===== src/rtl/graphics_pkg.sv =====
// Shared types for the graphics datapath control: frame sequencer states,
// per-stage handshake phases and the default stage timeout.
package graphics_pkg;

  localparam int unsigned TIMEOUT_CYCLES_DEFAULT = 2_000_000;

  // Each stage's ISSUE/WAIT_LO/WAIT_HI states are consecutive so a stage
  // state can be formed from its ISSUE state plus the handshake phase.
  typedef enum logic [3:0] {
    IDLE        = 4'd0,
    MVP_ISSUE   = 4'd1,
    MVP_WAIT_LO = 4'd2,
    MVP_WAIT_HI = 4'd3,
    VTX_ISSUE   = 4'd4,
    VTX_WAIT_LO = 4'd5,
    VTX_WAIT_HI = 4'd6,
    RAS_ISSUE   = 4'd7,
    RAS_WAIT_LO = 4'd8,
    RAS_WAIT_HI = 4'd9,
    SWAP        = 4'd10
  } frame_seq_state_t;

  typedef enum logic [1:0] {
    HS_IDLE    = 2'd0,
    HS_ISSUE   = 2'd1,
    HS_WAIT_LO = 2'd2,
    HS_WAIT_HI = 2'd3
  } hs_phase_t;

  function automatic frame_seq_state_t stage_state(frame_seq_state_t issue_state,
                                                   hs_phase_t ph);
    return frame_seq_state_t'(4'(issue_state) + {2'b00, ph} - 4'd1);
  endfunction

endpackage


===== src/rtl/frame_sequencer_stage_handshake.sv =====
// One start/done stage: issue a start pulse, wait for done to drop (start
// acknowledged), then wait for done to rise again (work finished).
module stage_handshake
  import graphics_pkg::*;
#(
  parameter int unsigned TIMEOUT_CYCLES = TIMEOUT_CYCLES_DEFAULT
) (
  input  logic      clock,
  input  logic      reset,
  input  logic      go,
  input  logic      done_i,
  output logic      start_o,
  output logic      finished,
  output logic      timed_out,
  output hs_phase_t phase_nxt
);

  localparam int CNT_W = $clog2(TIMEOUT_CYCLES + 1);
  localparam logic [CNT_W-1:0] LAST = CNT_W'(TIMEOUT_CYCLES - 1);

  // Protocol: done_i is a level that is high while the target is idle.
  // start_o is a one-cycle pulse issued only while done_i is high; the target
  // acknowledges by dropping done_i and completes by raising it again.
  hs_phase_t        phase;
  logic [CNT_W-1:0] cnt;
  logic             start_nxt;

  always_comb begin
    phase_nxt = phase;
    start_nxt = 1'b0;
    finished  = 1'b0;
    timed_out = 1'b0;
    case (phase)
      HS_IDLE:    if (go) phase_nxt = HS_ISSUE;
      HS_ISSUE:   if (done_i) begin
                    phase_nxt = HS_WAIT_LO;
                    start_nxt = 1'b1;
                  end
      HS_WAIT_LO: if (!done_i) phase_nxt = HS_WAIT_HI;
      HS_WAIT_HI: if (done_i) begin
                    phase_nxt = HS_IDLE;
                    finished  = 1'b1;
                  end
    endcase
    // cnt holds the number of stage cycles already spent before this one
    if (phase != HS_IDLE && !finished && cnt == LAST) begin
      timed_out = 1'b1;
      start_nxt = 1'b0;
      phase_nxt = HS_IDLE;
    end
  end

  always_ff @(posedge clock) begin
    if (reset) begin
      phase   <= HS_IDLE;
      start_o <= 1'b0;
      cnt     <= '0;
    end else begin
      phase   <= phase_nxt;
      start_o <= start_nxt;
      cnt     <= (phase == HS_IDLE || phase_nxt == HS_IDLE) ? '0 : cnt + CNT_W'(1);
    end
  end

endmodule


===== src/rtl/frame_sequencer.sv =====
// Per-frame controller: latches the pose on an accepted tick, then sequences
// MVP update, vertex transform, rasterize and buffer swap with hang detection.
module frame_sequencer
  import graphics_pkg::*;
#(
  parameter int unsigned TIMEOUT_CYCLES = TIMEOUT_CYCLES_DEFAULT,
  parameter int          FRAME_CNT_W    = 16
) (
  input  logic                   clock,
  input  logic                   reset,
  input  logic                   enable,
  input  logic                   frame_tick,
  input  logic [31:0]            roll,
  input  logic [31:0]            pitch,
  input  logic [31:0]            yaw,
  input  logic [31:0]            x,
  input  logic [31:0]            y,
  input  logic [31:0]            z,
  input  logic [31:0]            vertex_count,
  output logic                   vp_start,
  output logic                   vp_update_mvp,
  output logic [31:0]            vp_roll,
  output logic [31:0]            vp_pitch,
  output logic [31:0]            vp_yaw,
  output logic [31:0]            vp_x,
  output logic [31:0]            vp_y,
  output logic [31:0]            vp_z,
  output logic [31:0]            vp_count,
  input  logic                   vp_done,
  output logic                   rs_start,
  input  logic                   rs_done,
  output logic                   swap_req,
  input  logic                   swap_ack,
  output logic                   busy,
  output logic [FRAME_CNT_W-1:0] frame_count,
  output logic [15:0]            overrun_count,
  output logic                   timeout_err,
  output frame_seq_state_t       state_dbg
);

  frame_seq_state_t state, next_state;
  logic      mvp_go, vtx_go, ras_go;
  logic      mvp_start, vtx_start;
  logic      mvp_fin, vtx_fin, ras_fin;
  logic      mvp_to, vtx_to, ras_to;
  hs_phase_t mvp_ph_nxt, vtx_ph_nxt, ras_ph_nxt;
  logic      accept, set_timeout, frame_done;

  stage_handshake #(.TIMEOUT_CYCLES(TIMEOUT_CYCLES)) u_mvp (
    .clock(clock), .reset(reset), .go(mvp_go), .done_i(vp_done), .start_o(mvp_start),
    .finished(mvp_fin), .timed_out(mvp_to), .phase_nxt(mvp_ph_nxt));

  stage_handshake #(.TIMEOUT_CYCLES(TIMEOUT_CYCLES)) u_vtx (
    .clock(clock), .reset(reset), .go(vtx_go), .done_i(vp_done), .start_o(vtx_start),
    .finished(vtx_fin), .timed_out(vtx_to), .phase_nxt(vtx_ph_nxt));

  stage_handshake #(.TIMEOUT_CYCLES(TIMEOUT_CYCLES)) u_ras (
    .clock(clock), .reset(reset), .go(ras_go), .done_i(rs_done), .start_o(rs_start),
    .finished(ras_fin), .timed_out(ras_to), .phase_nxt(ras_ph_nxt));

  // MVP and VTX share the vertex pipe and are never active together
  assign vp_start  = mvp_start | vtx_start;
  assign state_dbg = state;

  always_comb begin
    next_state  = state;
    mvp_go      = 1'b0;
    vtx_go      = 1'b0;
    ras_go      = 1'b0;
    accept      = 1'b0;
    set_timeout = 1'b0;
    frame_done  = 1'b0;
    case (state)
      IDLE: if (frame_tick && enable) begin
        accept     = 1'b1;
        mvp_go     = 1'b1;
        next_state = MVP_ISSUE;
      end
      MVP_ISSUE, MVP_WAIT_LO, MVP_WAIT_HI: begin
        if (mvp_to) begin
          set_timeout = 1'b1;
          next_state  = IDLE;
        end else if (mvp_fin) begin
          // a zero-count transform pass would never finish, so skip to swap
          if (vp_count == 32'd0) next_state = SWAP;
          else begin
            vtx_go     = 1'b1;
            next_state = VTX_ISSUE;
          end
        end else next_state = stage_state(MVP_ISSUE, mvp_ph_nxt);
      end
      VTX_ISSUE, VTX_WAIT_LO, VTX_WAIT_HI: begin
        if (vtx_to) begin
          set_timeout = 1'b1;
          next_state  = IDLE;
        end else if (vtx_fin) begin
          ras_go     = 1'b1;
          next_state = RAS_ISSUE;
        end else next_state = stage_state(VTX_ISSUE, vtx_ph_nxt);
      end
      RAS_ISSUE, RAS_WAIT_LO, RAS_WAIT_HI: begin
        if (ras_to) begin
          set_timeout = 1'b1;
          next_state  = IDLE;
        end else if (ras_fin) next_state = SWAP;
        else next_state = stage_state(RAS_ISSUE, ras_ph_nxt);
      end
      SWAP: if (swap_ack) begin
        frame_done = 1'b1;
        next_state = IDLE;
      end
      default: next_state = IDLE;
    endcase
  end

  always_ff @(posedge clock) begin
    if (reset) begin
      state         <= IDLE;
      busy          <= 1'b0;
      vp_update_mvp <= 1'b0;
      swap_req      <= 1'b0;
      vp_roll       <= '0;
      vp_pitch      <= '0;
      vp_yaw        <= '0;
      vp_x          <= '0;
      vp_y          <= '0;
      vp_z          <= '0;
      vp_count      <= '0;
      frame_count   <= '0;
      overrun_count <= '0;
      timeout_err   <= 1'b0;
    end else begin
      state         <= next_state;
      busy          <= (next_state != IDLE);
      vp_update_mvp <= (next_state inside {MVP_ISSUE, MVP_WAIT_LO, MVP_WAIT_HI});
      swap_req      <= (next_state == SWAP);
      if (accept) begin
        vp_roll  <= roll;
        vp_pitch <= pitch;
        vp_yaw   <= yaw;
        vp_x     <= x;
        vp_y     <= y;
        vp_z     <= z;
        vp_count <= vertex_count;
      end
      if (frame_done) frame_count <= frame_count + FRAME_CNT_W'(1);
      if (frame_tick && busy && overrun_count != 16'hFFFF)
        overrun_count <= overrun_count + 16'd1;
      if (set_timeout) timeout_err <= 1'b1;
    end
  end

endmodule

===== config.mk =====
export PLATFORM = ihp-sg13g2
export DESIGN_NAME = frame_sequencer
export DESIGN_NICKNAME = d
export VERILOG_FILES = /design/src/rtl/graphics_pkg.sv /design/src/rtl/frame_sequencer_stage_handshake.sv /design/src/rtl/frame_sequencer.sv
export SDC_FILE = /design/constraint.sdc
export NUM_CORES = 1
export LEC_CHECK = 0
export ABC_AREA = 0
export ABC_CLOCK_PERIOD_IN_PS = 1380
export BUFFER_PORTS_ARGS = -buffer_cell sg13g2_buf_2
export CORE_MARGIN = 22
export CORE_UTILIZATION = 47
export CTS_BUF_LIST = sg13g2_buf_16
export DETAILED_ROUTE_END_ITERATION = 6
export PLACE_DENSITY = 0.79
export SYNTH_ARGS = -nofsm -noshare
export SYNTH_HDL_FRONTEND = slang
export SYNTH_SLANG_ARGS = --single-unit

===== constraint.sdc =====
create_clock -name clock -period 1.38 [get_ports clock]
set_input_delay 0.069 -clock clock [delete_from_list [all_inputs] [get_ports clock]]
set_output_delay 0.069 -clock clock [all_outputs]
set_load 0.03 [all_outputs]

===== ihp-sg13g2_excerpts/config.mk =====
# Excerpt of ihp-sg13g2/config.mk
# A value set with ?= is a default, which the design's own settings replace.
export DONT_USE_CELLS += \
sg13g2_lgcp_1 \
sg13g2_sighold \
sg13g2_slgcp_1 \
sg13g2_dfrbp_2
export MIN_ROUTING_LAYER    ?= Metal2
export MAX_ROUTING_LAYER    ?= Metal5

===== ihp-sg13g2_excerpts/tech.lef =====
# Excerpt of ihp-sg13g2/lef/sg13g2_tech.lef
LAYER Metal2
  TYPE ROUTING ;
  DIRECTION VERTICAL ;
  PITCH 0.48 ;
  WIDTH 0.20 ;
END Metal2
LAYER Metal3
  TYPE ROUTING ;
  DIRECTION HORIZONTAL ;
  PITCH 0.42 ;
  WIDTH 0.20 ;
END Metal3
LAYER Metal4
  TYPE ROUTING ;
  DIRECTION VERTICAL ;
  PITCH 0.48 ;
  WIDTH 0.20 ;
END Metal4
LAYER Metal5
  TYPE ROUTING ;
  DIRECTION HORIZONTAL ;
  PITCH 0.42 ;
  WIDTH 0.20 ;
END Metal5
# Excerpt of ihp-sg13g2/lef/sg13g2_stdcell.lef
SITE CoreSite
  CLASS CORE ;
  SIZE 0.48 BY 3.78 ;
END CoreSite

===== ihp-sg13g2_excerpts/setRC.tcl =====
# Excerpt of ihp-sg13g2/setRC.tcl
# Resistance in kohm and capacitance in pF, per um of wire. Final timing uses extracted values instead.
set_layer_rc -layer Metal2 -resistance 2.53519E-03 -capacitance 1.69121E-04
set_layer_rc -layer Metal3 -resistance 1.54329E-03 -capacitance 1.82832E-04
set_layer_rc -layer Metal4 -resistance 6.31424E-04 -capacitance 1.66454E-04
set_layer_rc -layer Metal5 -resistance 6.84051E-04 -capacitance 8.57431E-05
set_wire_rc -signal -resistance 2.07259E-03 -capacitance 1.73072E-04
set_wire_rc -clock -resistance 2.48603E-03 -capacitance 1.44812E-04

===== ihp-sg13g2_excerpts/cells.lib =====
/* Excerpt of the cell library that the flow read, with its values unchanged. It holds, for a
   selection of cell families, the type with the most instances after synthesis (run 1). It also
   covers part of the worst setup path after layout (run 1). Some of that path's arcs have their
   delay table, with only the index points near the path's slews and loads. Of an arc's conditions,
   only those that set its delay on the path are kept. The other tables are samples, cut to their
   first index points. Everything else is left out. */
/* ihp-sg13g2/lib/sg13g2_stdcell_typ_1p20V_25C.lib */
library (sg13g2_stdcell_typ_1p20V_25C) {
  delay_model : table_lookup;
  capacitive_load_unit (1,pf);
  leakage_power_unit : "1pW";
  time_unit : "1ns";
  voltage_unit : "1V";
  input_threshold_pct_fall : 50;
  input_threshold_pct_rise : 50;
  nom_temperature : 25;
  nom_voltage : 1.2;
  output_threshold_pct_fall : 50;
  output_threshold_pct_rise : 50;
  slew_lower_threshold_pct_fall : 20;
  slew_lower_threshold_pct_rise : 20;
  slew_upper_threshold_pct_fall : 80;
  slew_upper_threshold_pct_rise : 80;
  operating_conditions (sg13g2_stdcell_typ_1p20V_25C) {
    process : 1;
    temperature : 25;
    voltage : 1.2;
  }
  power_lut_template (POWER_7x7ds1) {
    variable_1 : input_transition_time;
    variable_2 : total_output_net_capacitance;
  }
  lu_table_template (TIMING_DELAY_7x7ds1) {
    variable_1 : input_net_transition;
    variable_2 : total_output_net_capacitance;
  }
  power_lut_template (passive_POWER_7x1ds1) {
    variable_1 : input_transition_time;
  }
  cell (sg13g2_a21oi_1) {
    area : 9.072;
    cell_leakage_power : 114.477;
    pin (Y) {
      direction : "output";
      function : "!((A1*A2)+B1)";
    }
    pin (A1) {
      direction : "input";
      capacitance : 0.00301392;
      rise_capacitance : 0.00298592;
      fall_capacitance : 0.00304192;
    }
    pin (A2) {
      direction : "input";
      capacitance : 0.00304949;
      rise_capacitance : 0.00309582;
      fall_capacitance : 0.00300316;
    }
    pin (B1) {
      direction : "input";
      capacitance : 0.00287829;
      rise_capacitance : 0.0029488;
      fall_capacitance : 0.00280779;
    }
  }
  cell (sg13g2_dfrbpq_1) {
    area : 48.9888;
    cell_leakage_power : 510.516;
    pin (Q) {
      direction : "output";
      function : "IQ";
    }
    pin (CLK) {
      direction : "input";
      capacitance : 0.00276968;
      rise_capacitance : 0.00296935;
      fall_capacitance : 0.00253673;
      internal_power () {
        rise_power (passive_POWER_7x1ds1) {
          index_1 ("0.0186, 0.0966, 0.174");
          values ( \
            "0.0110468, 0.0106605, 0.0106869" \
          );
        }
      }
    }
    pin (D) {
      direction : "input";
      capacitance : 0.00141962;
      rise_capacitance : 0.00140953;
      fall_capacitance : 0.00142972;
    }
    pin (RESET_B) {
      direction : "input";
      capacitance : 0.00508666;
      rise_capacitance : 0.00509659;
      fall_capacitance : 0.00507838;
    }
    ff (IQ,IQN) {
      clear : "RESET_B'";
      clocked_on : "CLK";
      next_state : "D";
    }
  }
  cell (sg13g2_dfrbpq_2) {
    area : 50.8032;
    pin (Q) {
      direction : "output";
      function : "IQ";
      timing () {
        related_pin : "CLK";
        timing_sense : non_unate;
        timing_type : rising_edge;
        cell_fall (TIMING_DELAY_7x7ds1) {
          index_1 ("0.0186, 0.0966, 0.174");
          index_2 ("0.001, 0.0468, 0.078");
          values ( \
            "0.166796, 0.229169, 0.264228", \
            "0.204373, 0.266674, 0.301771", \
            "0.229688, 0.291984, 0.327085" \
          );
        }
      }
    }
    pin (CLK) {
      direction : "input";
      capacitance : 0.00277906;
      rise_capacitance : 0.00297907;
      fall_capacitance : 0.00254571;
    }
    pin (D) {
      direction : "input";
      capacitance : 0.00142328;
      rise_capacitance : 0.00141333;
      fall_capacitance : 0.00143324;
    }
    pin (RESET_B) {
      direction : "input";
      capacitance : 0.00513072;
      rise_capacitance : 0.00514108;
      fall_capacitance : 0.00512209;
    }
    ff (IQ,IQN) {
      clear : "RESET_B'";
      clocked_on : "CLK";
      next_state : "D";
    }
  }
  cell (sg13g2_nand2_1) {
    area : 7.2576;
    cell_leakage_power : 81.2456;
    pin (Y) {
      direction : "output";
      function : "!(A*B)";
      internal_power () {
        related_pin : "B";
        rise_power (POWER_7x7ds1) {
          index_1 ("0.0186, 0.0966, 0.174");
          index_2 ("0.001, 0.0234, 0.039");
          values ( \
            "0.00191815, 0.00206323, 0.00203896", \
            "0.00176814, 0.00192937, 0.00193448", \
            "0.00188254, 0.00186873, 0.00190522" \
          );
        }
      }
    }
    pin (A) {
      direction : "input";
      capacitance : 0.00288593;
      rise_capacitance : 0.00292764;
      fall_capacitance : 0.00284422;
    }
    pin (B) {
      direction : "input";
      capacitance : 0.00297812;
      rise_capacitance : 0.00309603;
      fall_capacitance : 0.0028602;
    }
  }
  cell (sg13g2_nand4_1) {
    area : 10.8864;
    pin (Y) {
      direction : "output";
      function : "!(A*B*C*D)";
      timing () {
        related_pin : "A";
        timing_sense : negative_unate;
        timing_type : combinational;
        cell_fall (TIMING_DELAY_7x7ds1) {
          index_1 ("0.0966, 0.174");
          index_2 ("0.001, 0.0234, 0.039");
          values ( \
            "0.0832838, 0.269501, 0.392465", \
            "0.101703, 0.302745, 0.426483" \
          );
        }
      }
    }
    pin (A) {
      direction : "input";
      capacitance : 0.00287103;
      rise_capacitance : 0.00290247;
      fall_capacitance : 0.00283958;
    }
    pin (B) {
      direction : "input";
      capacitance : 0.00301034;
      rise_capacitance : 0.00310698;
      fall_capacitance : 0.00291369;
    }
    pin (C) {
      direction : "input";
      capacitance : 0.00302907;
      rise_capacitance : 0.00313842;
      fall_capacitance : 0.00291972;
    }
    pin (D) {
      direction : "input";
      capacitance : 0.00299934;
      rise_capacitance : 0.00312127;
      fall_capacitance : 0.00287742;
    }
  }
  cell (sg13g2_nor2_1) {
    area : 7.2576;
    cell_leakage_power : 82.9235;
    pin (Y) {
      direction : "output";
      function : "!(A+B)";
    }
    pin (A) {
      direction : "input";
      capacitance : 0.00304068;
      rise_capacitance : 0.00301218;
      fall_capacitance : 0.00306918;
    }
    pin (B) {
      direction : "input";
      capacitance : 0.00291906;
      rise_capacitance : 0.00299277;
      fall_capacitance : 0.00284534;
    }
  }
  cell (sg13g2_nor4_2) {
    area : 21.7728;
    pin (Y) {
      direction : "output";
      function : "!(A+B+C+D)";
      timing () {
        related_pin : "A";
        timing_sense : negative_unate;
        timing_type : combinational;
        cell_rise (TIMING_DELAY_7x7ds1) {
          index_1 ("0.0186, 0.0966");
          index_2 ("0.001, 0.0468");
          values ( \
            "0.111204, 0.386114", \
            "0.13666, 0.41212" \
          );
        }
      }
      timing () {
        related_pin : "D";
        timing_sense : negative_unate;
        timing_type : combinational;
        cell_rise (TIMING_DELAY_7x7ds1) {
          index_1 ("0.174, 0.3294, 0.6408");
          index_2 ("0.001, 0.0468");
          values ( \
            "0.10441, 0.392836", \
            "0.129409, 0.45039", \
            "0.166101, 0.55329" \
          );
        }
      }
    }
    pin (A) {
      direction : "input";
      capacitance : 0.00575888;
      rise_capacitance : 0.00569235;
      fall_capacitance : 0.0058254;
    }
    pin (B) {
      direction : "input";
      capacitance : 0.00571716;
      rise_capacitance : 0.00569981;
      fall_capacitance : 0.0057345;
    }
    pin (C) {
      direction : "input";
      capacitance : 0.00567206;
      rise_capacitance : 0.00570015;
      fall_capacitance : 0.00564397;
    }
    pin (D) {
      direction : "input";
      capacitance : 0.00553397;
      rise_capacitance : 0.00571868;
      fall_capacitance : 0.00534926;
    }
  }
  cell (sg13g2_or2_1) {
    area : 9.072;
    pin (X) {
      direction : "output";
      function : "(A+B)";
      timing () {
        related_pin : "A";
        timing_sense : positive_unate;
        timing_type : combinational;
        cell_fall (TIMING_DELAY_7x7ds1) {
          index_1 ("0.0186, 0.0966");
          index_2 ("0.001, 0.0234");
          values ( \
            "0.0927283, 0.157376", \
            "0.122088, 0.187558" \
          );
        }
      }
    }
    pin (A) {
      direction : "input";
      capacitance : 0.00246875;
      rise_capacitance : 0.0024593;
      fall_capacitance : 0.00247819;
    }
    pin (B) {
      direction : "input";
      capacitance : 0.00229712;
      rise_capacitance : 0.00234896;
      fall_capacitance : 0.00224527;
    }
  }
  cell (sg13g2_xor2_1) {
    area : 14.5152;
    pin (X) {
      direction : "output";
      function : "(A^B)";
      timing () {
        related_pin : "B";
        timing_sense : positive_unate;
        timing_type : combinational;
        when : "!A";
        cell_fall (TIMING_DELAY_7x7ds1) {
          index_1 ("0.0966, 0.174");
          index_2 ("0.001, 0.0234");
          values ( \
            "0.112178, 0.174534", \
            "0.133433, 0.197358" \
          );
        }
      }
    }
    pin (A) {
      direction : "input";
      capacitance : 0.00574527;
      rise_capacitance : 0.00581365;
      fall_capacitance : 0.00567688;
    }
    pin (B) {
      direction : "input";
      capacitance : 0.00513561;
      rise_capacitance : 0.00521677;
      fall_capacitance : 0.00505445;
    }
  }
}

* Word level (Yosys, flattened, before mapping)
Cells that the tools add are included.
** Operators by class
- Eq/ne operators :: 27
- Reductions and logical operators :: 37
- Mux-type cells :: 51
- Bitwise operators :: 4
- $add $sub $neg :: 11
** Operators by type and width (number)
- adder 21 x 1 -> 21 bit (second input constant) :: 3
- equality test 21 bit (second input constant) :: 3
- 2-to-1 mux 4 bit :: 9
- adder 16 x 1 -> 16 bit (second input constant) :: 2
- zero test 32 bit :: 1
- 2-to-1 mux 2 bit :: 15
- case mux 2 bit (4 select lines) :: 3
- 2-to-1 mux 1 bit :: 22
- case mux 4 bit (5 select lines) :: 1
- OR reduction 3 bit :: 6
- equality test 4 x 2 -> 1 bit (second input constant) :: 4
- equality test 4 x 3 -> 1 bit (second input constant) :: 4
- equality test 4 bit (second input constant) :: 4
- inequality test 16 bit (second input constant) :: 1
- equality test 2 bit (second input constant) :: 6
- zero test 2 bit :: 6
- logical AND 1 bit :: 9
- adder 3 x 2 -> 4 bit (first input constant) :: 2
- equality test 4 x 1 -> 1 bit (second input constant) :: 2
- subtractor 4 x 1 -> 4 bit (second input constant) :: 2
- equality test 2 x 1 -> 1 bit (second input constant) :: 3
- nonzero test 2 bit :: 3
- OR reduction 2 bit :: 3
- zero test 4 bit :: 1
- 9 further kinds :: 15
** Storage, ports and cells
- Flip-flop bits (word level) :: 336
- Input port bits :: 231
- Output and inout port bits :: 266

* Logic depth before layout (Yosys ltp)
Gate-level depths: netlist (run 1).
- Word-level depth :: 18
- Gate-level depth with buffers :: 10

* Modules after synthesis
Synthesis (run 1) repeated with hierarchy kept, for this count alone.
** Second synthesis, totals
- Cell total of the unflattened synthesis :: 1603
- Area, all modules :: 27698.6 um^2
** By module, submodules not included
- frame_sequencer :: area each 20912.7 um^2, cells an instance 1214, sequential area each 12933.0 um^2, times used 1
- stage_handshake (u_mvp ...) :: area each 2179.1 um^2, cells an instance 122, sequential area each 1175.7 um^2, times used 2
- stage_handshake (u_vtx) :: area each 2427.7 um^2, cells an instance 145, sequential area each 1175.7 um^2, times used 1

* Worst setup path after synthesis (run 1)
OpenSTA, ideal clock, no wires.
- Kind :: reg-to-reg
- From :: register state[2] (netlist: state_dbg[2])
- To :: register frame_count[14]
- Cell stages (with the launch flop) :: 10
- Buffers on the path :: 2
- Required time :: 1260 ps
- Data arrival time :: 1486 ps
- Slack :: -227 ps
- Setup time :: 120 ps
- Cell sequence :: dfrbpq_1 -> buf_8 -> or2_1 -> buf_4 -> nor4_2 -> nand4_1 -> nor4_2 -> nand4_1 -> xor2_1 -> nor2_2
** Between the ends
- Cells in the longest elaborated chain, start to end :: 2
** Ends and longest elaborated chain
- from (decl) :: RTL line frame_sequencer.sv:41 : frame_seq_state_t state, next_state;
- from (signal assigned) :: RTL line frame_sequencer.sv:133 : state <= next_state;
- equality test 4 bit :: RTL line frame_sequencer.sv:73 : case (state)
- 2-to-1 mux 1 bit :: RTL line frame_sequencer.sv:73
- to (signal assigned) :: RTL line frame_sequencer.sv:146 : if (frame_done) frame_count <= frame_count + FRAME_CNT_W'(1);
- to (decl) :: RTL line frame_sequencer.sv:35 : output logic [FRAME_CNT_W-1:0] frame_count,
Every way passes these cells.
A chain may end at the register's enable or synchronous reset.

* Worst setup path in the final report (run 1)
- From :: register state[0] (netlist: state_dbg[0])
- To :: register frame_count[14]
Same word-level chain as after synthesis.

* Cells and area after synthesis (run 1), for the excerpt's cell types
** Cells by type
- nand2_1 :: number 482, area 3498.2 um^2
- dfrbpq_1 :: number 336, area 16460.2 um^2
- a21oi_1 :: number 236, area 2141.0 um^2
- nor2_1 :: number 127, area 921.7 um^2
- xor2_1 :: number 58, area 841.9 um^2
- nand4_1 :: number 26, area 283.0 um^2
- nor4_2 :: number 5, area 108.9 um^2
- or2_1 :: number 4, area 36.3 um^2
- other types (24) :: number 304, area 2919.3 um^2
- all cells :: number 1578, area 27210.5 um^2

* Slew, load and delay along the final worst setup path (run 1)
With extracted wires. A load is pins plus wire; the timer also models wire resistance, so a delay can differ from the table's value at that load.
** Launch
- Kind :: reg-to-reg
- Launch clock arrival :: 0.2649 ns
** Arcs
- dfrbpq_2 :: timing arc CLK->Q, edge in and out rise->fall, wire delay to the input 0.0000 ns, input transition 0.0239 ns, load capacitance 0.0073 pF, arc delay 0.1780 ns, arrival at the output 0.4428 ns
- or2_1 :: timing arc A->X, edge in and out fall->fall, wire delay to the input 0.0001 ns, input transition 0.0257 ns, load capacitance 0.0094 pF, arc delay 0.1197 ns, arrival at the output 0.5626 ns
- nor4_2 :: timing arc A->Y, edge in and out fall->rise, wire delay to the input 0.0000 ns, input transition 0.0452 ns, load capacitance 0.0128 pF, arc delay 0.1910 ns, arrival at the output 0.7536 ns
- nand4_1 :: timing arc A->Y, edge in and out rise->fall, wire delay to the input 0.0002 ns, input transition 0.1665 ns, load capacitance 0.0128 pF, arc delay 0.2049 ns, arrival at the output 0.9587 ns
- nor4_2 :: timing arc D->Y, edge in and out fall->rise, wire delay to the input 0.0001 ns, input transition 0.1841 ns, load capacitance 0.0118 pF, arc delay 0.1746 ns, arrival at the output 1.1334 ns
- nand4_1 :: timing arc B->Y, edge in and out rise->fall, wire delay to the input 0.0001 ns, input transition 0.1715 ns, load capacitance 0.0109 pF, arc delay 0.2013 ns, arrival at the output 1.3348 ns
- xor2_1 :: timing arc B->X, edge in and out fall->fall, wire delay to the input 0.0002 ns, input transition 0.1618 ns, load capacitance 0.0070 pF, arc delay 0.1470 ns, arrival at the output 1.4820 ns
- nor2_2 :: timing arc B->Y, edge in and out fall->rise, wire delay to the input 0.0000 ns, input transition 0.0814 ns, load capacitance 0.0063 pF, arc delay 0.0662 ns, arrival at the output 1.5483 ns
** At the end point
- Data arrival time :: 1.5483 ns
- Required time :: 1.5206 ns
- Slack :: -0.0277 ns

==> reports/results.tsv, run 1 <==
metric	value	unit
CTS max path bufs	3	
R2R cell count	7	
vias in the first global route	15460	
Synth Area per Inst	17.24	sq um
Die W	284.6	microns
Clk Latency, worst-skew pair	270	ps
Synth top area share	60.49	%
total CTS buffers	51	
first-pass GRT wire length	118600	microns
startpoint types	register	
xor and xnor area share after synthesis	4.961	%
fmax	710.4	MHz
synth cell count leaders	482 x nand2_1, 336 x dfrbpq_1, 236 x a21oi_1	
clock power share	36.3	%
pwr dens	590.4	nW/um^2
Hold Crit Endpoint	u_mvp.start_o	
Vias per Instance	5.559	
min-delay src	vp_done	
pins over their fanout limit	0	
Setup CP Type	register to register	
Leakage	1329	nW
Sum Neg Setup Slack	-60.71	ps
HPWL Detailed	55230	microns
worst r2r src	state_dbg[0]	
number of well taps	0	
R2R Setup Slk	-30	ps
worst min-delay path category	input pin to register	
mux share of post-synthesis cell area	0	%
drt wl/cell	28.40	microns
flops & latches, synth	336	
final core occ	73.13	%
Tot GR Track Use	12.66	%
worst hold path stage count	3	
post-route ant nets	0	
crit end category	register	
Tcrit/Tclk final	102.0	%
Compound-Gate Fraction of Synth Area	8.321	%
Place WS	-91.05	ps
I/O pins	497	
Int Power	20.51	mW
CTS tree	done	
cell chosen for the clock root	buf_16	
Seq pwr share	55.5	%
crit path time final	1408	ps
CP arrival	1550	ps
Layout Area Growth over Synthesis	53.92	%
worst vdd ir	12.25	mV
Critical Path RT	1520	ps
Setup-failing EPs final	3	
Slew Limit Fails	0	
synth top area cells	dfrbpq_1 60%, nand2_1 13%, a21oi_1 7.9%	
number of diodes	0	
Max-slew headroom	88.61	%
die area	81010	sq um
Power Total	24.73	mW
Die Span Y	284.6	microns
combinational power share	8.2	%
drt drc	0	
final WL	80330	microns
Worst-Margin Slew	285.6	ps
Switch Pwr	4.214	mW
main combinational cell family by area after synthesis	simple AND/OR/NAND/NOR gates	
gp weighted congestion	0.6056	
DR vias	15720	
post-synthesis cell count	1578	
RR Endpoint	frame_count[14]	
final setup skew	8.198	ps
outcome	finished, violations left	
worst hold slack	43.14	ps
unrepaired setup endpoints after global routing	true	
initial antenna violation count	0	
register area share after synthesis	60.49	%
Iteration-0 DRC Markers	1120	
Worst Setup SP	state_dbg[0]	
Primary FF master, synth	dfrbpq_1	
synthesized area	27210	sq um
Net Sw Frac	17.04	%
initial core utilization	47.51	%
largest net degree at the start of global routing	9	
Reg clk slew, reported paths	20	ps
failing checks	setup timing	
Sinks on Clock Net	336	
Synth cell types	32	
DRT Pass-1 Iters	5	
critical-path maximum fanout	3	
core area	57270	sq um
PortBufs	496	
ratio of cells with drive above 1 in the final layout	23.51	%
GRT overflow	0	
Simple-Gate Fraction of Synth Area	22.62	%
count leader, synth	nand2_1	
Max-cap violations	0	
Final WS setup	-27.70	ps
Synth area leader	dfrbpq_1	
H-tree levels	3	
Fin. Hold Viols	0	
Std-Cell Rows	63	
final net count	3055	
Yosys warning count	1	
-- how the worst max path moves through the flow --
stage          cells past startpoint         endpoint
2_1_floorplan                      9  frame_count[14]
3_3_place_gp                       8             busy
3_5_place_dp                       9      vp_count[4]
4_1_cts                            8             busy
5_1_grt                            7  frame_count[14]
6_report                           7  frame_count[14]
-- flip-flops by register name, summed over array words and instances, names as in the netlist, 2 cells and up --
register	flops
u_mvp.cnt	21
vp_x	32
u_ras.phase	2
u_ras.cnt	21
u_mvp.phase	2
vp_roll	32
frame_count	16
state_dbg	4
vp_count	32
vp_z	32
vp_pitch	32
u_vtx.cnt	21
overrun_count	16
u_vtx.phase	2
vp_y	32
vp_yaw	32
-- what timing repair did --
item | in CTS | in global routing
setup endpoints to repair | 32 | 155
setup buffers | 7 | 28
hold endpoints to repair | 224 | 0
pin swaps | 5 | 43
hold buffers | 224 | 0
resized for setup | 13 | 47
-- cell type report --
class                           instances  area [sq um]
Clock buffer                           57          2586
Fill cell                            2324         15390
Inverter                               14         76.20
Multi-Input combinational cell       1109          9950
Sequential cell                       336         16490
Tie cell                              336          2439
Timing Repair Buffer                  976         10340
-- per-stage QoR --
step | instance area, sq um | std cells
floorplan | 29670 | 1913
global placement | 35130 | 2513
detailed placement | 35140 | 2514
CTS | 41520 | 2802
global route | 41880 | 2828
finish | 41880 | 2828
-- kinds of logic (layout without fill, tap and decap cells) --
| group | count (synthesis) | count (layout) |
|---|---|---|
| AND/OR/NAND/NOR | 769 | 769 |
| buffers and inverters | 132 | 1047 |
| XOR/XNOR | 93 | 93 |
| flip-flops | 336 | 336 |
| AO/OA/AOI/OAI | 247 | 247 |
| other | 1 | 336 |
-- worst max-delay path: stages, from the launching register on --
cell      delay [ps]
dfrbpq_2         180
or2_1            120
nor4_2           190
nand4_1          200
nor4_2           170
nand4_1          200
xor2_1           150
nor2_2            70
-- metal layers --
metal   vias up  part of all wire, %  track usage [%]  wire [microns]
Metal1     7608                    -                -               -
Metal2     7410                   56            34.68           44760
Metal3      701                   37            16.76           29750
Metal4        2                  7.2            1.326            5822
Metal5        -               0.0037                0               3
-- layout by cell type, fill, tap and decap left out, types with 11 or more instances in the layout --
| cell | instances |
|---|---|
| a21oi_1 | 234 |
| buf_1 | 198 |
| buf_16 | 57 |
| buf_2 | 533 |
| buf_8 | 12 |
| dfrbpq_1 | 321 |
| dfrbpq_2 | 15 |
| dlygate4sd3_1 | 224 |
| inv_1 | 14 |
| nand2_1 | 479 |
| nand3_1 | 33 |
| nand4_1 | 26 |
| nor2_1 | 119 |
| nor2b_1 | 14 |
| nor3_1 | 11 |
| nor4_2 | 15 |
| tiehi | 336 |
| xnor2_1 | 35 |
| xor2_1 | 58 |
-- power by group through the flow --
stage,logic [mW],registers (mW),clock network (mW)
3_3_place_gp,1.50,13.8,0
3_5_place_dp,1.52,13.8,0
5_1_grt,2.17,13.7,9.39
2_1_floorplan,0.490,14.1,0
6_report,2.03,13.7,8.98
4_1_cts,1.93,13.7,9.01
Power figures use the tool's default switching activity.
==> run 2: changes to the inputs <==
--- a/config.mk
+++ b/config.mk
@@ -8,11 +8,13 @@
 export ABC_AREA = 0
 export ABC_CLOCK_PERIOD_IN_PS = 1380
 export BUFFER_PORTS_ARGS = -buffer_cell sg13g2_buf_2
+export CELL_PAD_IN_SITES_DETAIL_PLACEMENT = 0
+export CELL_PAD_IN_SITES_GLOBAL_PLACEMENT = 2
 export CORE_MARGIN = 22
-export CORE_UTILIZATION = 47
+export CORE_UTILIZATION = 30
 export CTS_BUF_LIST = sg13g2_buf_16
 export DETAILED_ROUTE_END_ITERATION = 6
-export PLACE_DENSITY = 0.79
+export PLACE_DENSITY = 0.78
 export SYNTH_ARGS = -nofsm -noshare
 export SYNTH_HDL_FRONTEND = slang
 export SYNTH_SLANG_ARGS = --single-unit
==> run 2 against run 1 <==
- the flow now finishes without violations
- hold slack better by 40 ps
- die area up 47%
- flip-flop and latch count unchanged
- sequential power about the same
- setup slack better by 50 ps
- via count down 9.8%
- count of clock-buffer cells in the layout unchanged
- global-route usage down 4.8 points
- critical path depth up 2
- total power down 0.14%
- sequential share of layout area down 0.24 points
- wire length down 8.2%
- critical path type unchanged
- largest cell class unchanged
==> reports/results.tsv, run 2 (same netlist as run 1, synthesis figures left out) <==
metric	value	unit
Power Total	24.69	mW
drt wl/cell	25.92	microns
GR Metal2 Demand/Resource	20.10	%
total CTS buffers	51	
Slew Limit Fails	0	
Global Route Metal4 Usage	0.5205	%
Setup CP Type	register to register	
Layout Area Growth over Synthesis	54.75	%
DRT Pass-1 Iters	4	
CTS tree	done	
crit path time final	1357	ps
fmax	736.7	MHz
Sinks on Clock Net	336	
gp weighted congestion	0.5643	
final core occ	46.85	%
initial core utilization	30.28	%
Worst Path Buf+Inv	2	
worst min-delay path category	input pin to register	
Vias per Instance	4.985	
startpoint types	register	
largest net degree at the start of global routing	9	
first-pass GRT wire length	108200	microns
slowest CP cell	dfrbpq_2	
Critical Path RT	1540	ps
H-tree levels	3	
PortBufs	496	
ratio of cells with drive above 1 in the final layout	23.01	%
Leakage	3260	nW
Die W	345.2	microns
number of diodes	0	
pwr dens	586.4	nW/um^2
HPWL Detailed	58290	microns
final setup skew	6.386	ps
cell chosen for the clock root	buf_16	
CTS max path bufs	3	
final WL	73760	microns
Iteration-0 DRC Markers	475	
Std-Cell Rows	79	
Top Usage Layer GRT	Metal2	
vias in the first global route	15130	
I/O pins	497	
Die Span Y	345.2	microns
delay-heaviest family, CP	simple AND/OR/NAND/NOR gates	
initial antenna violation count	0	
Fin. Hold Viols	0	
CP dominant cell by count	nand4_1	
Tcrit/Tclk final	98.36	%
crit-path cells	buf_8 -> nand4_1 -> buf_2 -> nor4_2 -> nand3_1 -> nor2_2 -> nand4_1 -> xor2_1 -> nor2_1	
pins over their fanout limit	0	
Setup-failing EPs final	0	
outcome	finished, final reports clean	
Worst-Margin Slew	234.5	ps
Max-cap violations	0	
final net count	3073	
leading cell type in the layout, fill and taps excluded	buf_2	
GR Metal3 Demand/Resource	11.83	%
core area	89870	sq um
Tot GR Track Use	7.888	%
unrepaired setup endpoints after global routing	true	
most frequent cells in the layout	530 x buf_2, 477 x nand2_1, 336 x tiehi, 328 x dfrbpq_1, 236 x a21oi_1	
number of well taps	0	
Reg clk slew, reported paths	20	ps
DR vias	14190	
worst vdd ir	12.04	mV
critical-path maximum fanout	6	
GRT overflow	0	
Max-slew headroom	90.65	%
drt drc	0	
CP arrival	1520	ps
crit end category	register	
post-route ant nets	0	
max incr delay on CP	200	ps
die area	119100	sq um
Clk Latency, worst-skew pair	280	ps
-- run 2: cell count changes in the layout (fill, tap and decap cells not counted), moves of 3 or more --
cell / previous run / this run
buf_8: 12 / 22
buf_1: 198 / 207
dfrbpq_1: 321 / 328
dfrbpq_2: 15 / 8
nor4_1: 5 / 9
nor4_2: 15 / 11
buf_2: 533 / 530
nor2_1: 119 / 122
nor2_2: 10 / 7
-- run 2: area by class of cell --
| class | instances | area [sq um] |
|---|---|---|
| tie cells | 336 | 2439 |
| fillers | 5333 | 47760 |
| inverters | 14 | 76.20 |
| repair buffers | 994 | 10650 |
| multi-input cells | 1109 | 9883 |
| clock buffers | 57 | 2586 |
| flip-flops and latches | 336 | 16470 |
-- run 2: worst register-to-register path, stage by stage (launching register included) --
cell and delay [ps]:
dfrbpq_2 200, buf_8 80, nand4_1 80, buf_2 100, nor4_2 160, nand3_1 150, nor2_2 140, nand4_1 150
xor2_1 130, nor2_1 50
-- run 2: metal layers --
metal | up-vias | wire, microns
Metal1 | 7636 | -
Metal2 | 6344 | 40870
Metal3 | 207 | 30430
Metal4 | 0 | 2466
Metal5 | - | 0
-- run 2: where the power goes --
part | switching (mW) | internal (mW)
Combinational | 1.05 | 0.939
Clock | 3.00 | 6.00
Sequential | 0.105 | 13.6
Total | 4.16 | 20.5
-- run 2: repair_timing --
| item | CTS | global route |
|---|---|---|
| endpoints found under the hold margin | 226 | 0 |
| pin swaps | 9 | 31 |
| endpoints found under the setup margin | 29 | 186 |
| hold buffers | 226 | 0 |
| setup buffers | 5 | 16 |
| resized for setup | 10 | 38 |
-- run 2: final timing paths --
path | endpoint | startpoint | depth (start not counted) | slack, ps
setup / recovery | u_vtx.cnt[19] | u_vtx.cnt[7] | 9 | 20
hold / removal | frame_count[1] | swap_ack | 5 | 80
setup reg to reg | u_vtx.cnt[19] | u_vtx.cnt[7] | 9 | 20
hold reg to reg | vp_z[9] | vp_z[9] | 2 | 290
-- run 2: metrics by stage --
stage | hold WS (ps) | setup TNS, ps | instances | setup slack, ps | area [sq um]
floorplan | 174.8 | -272.6 | 1913 | -138.3 | 29670
global placement | 240.1 | -642.3 | 2542 | -195.6 | 35450
detailed placement | 242.2 | -515.0 | 2543 | -153.1 | 35460
CTS | 52.58 | -22.28 | 2830 | -22.28 | 41820
global route | 43.29 | -1070 | 2846 | -134.2 | 42110
finish | 82.79 | 0 | 2846 | 22.63 | 42110
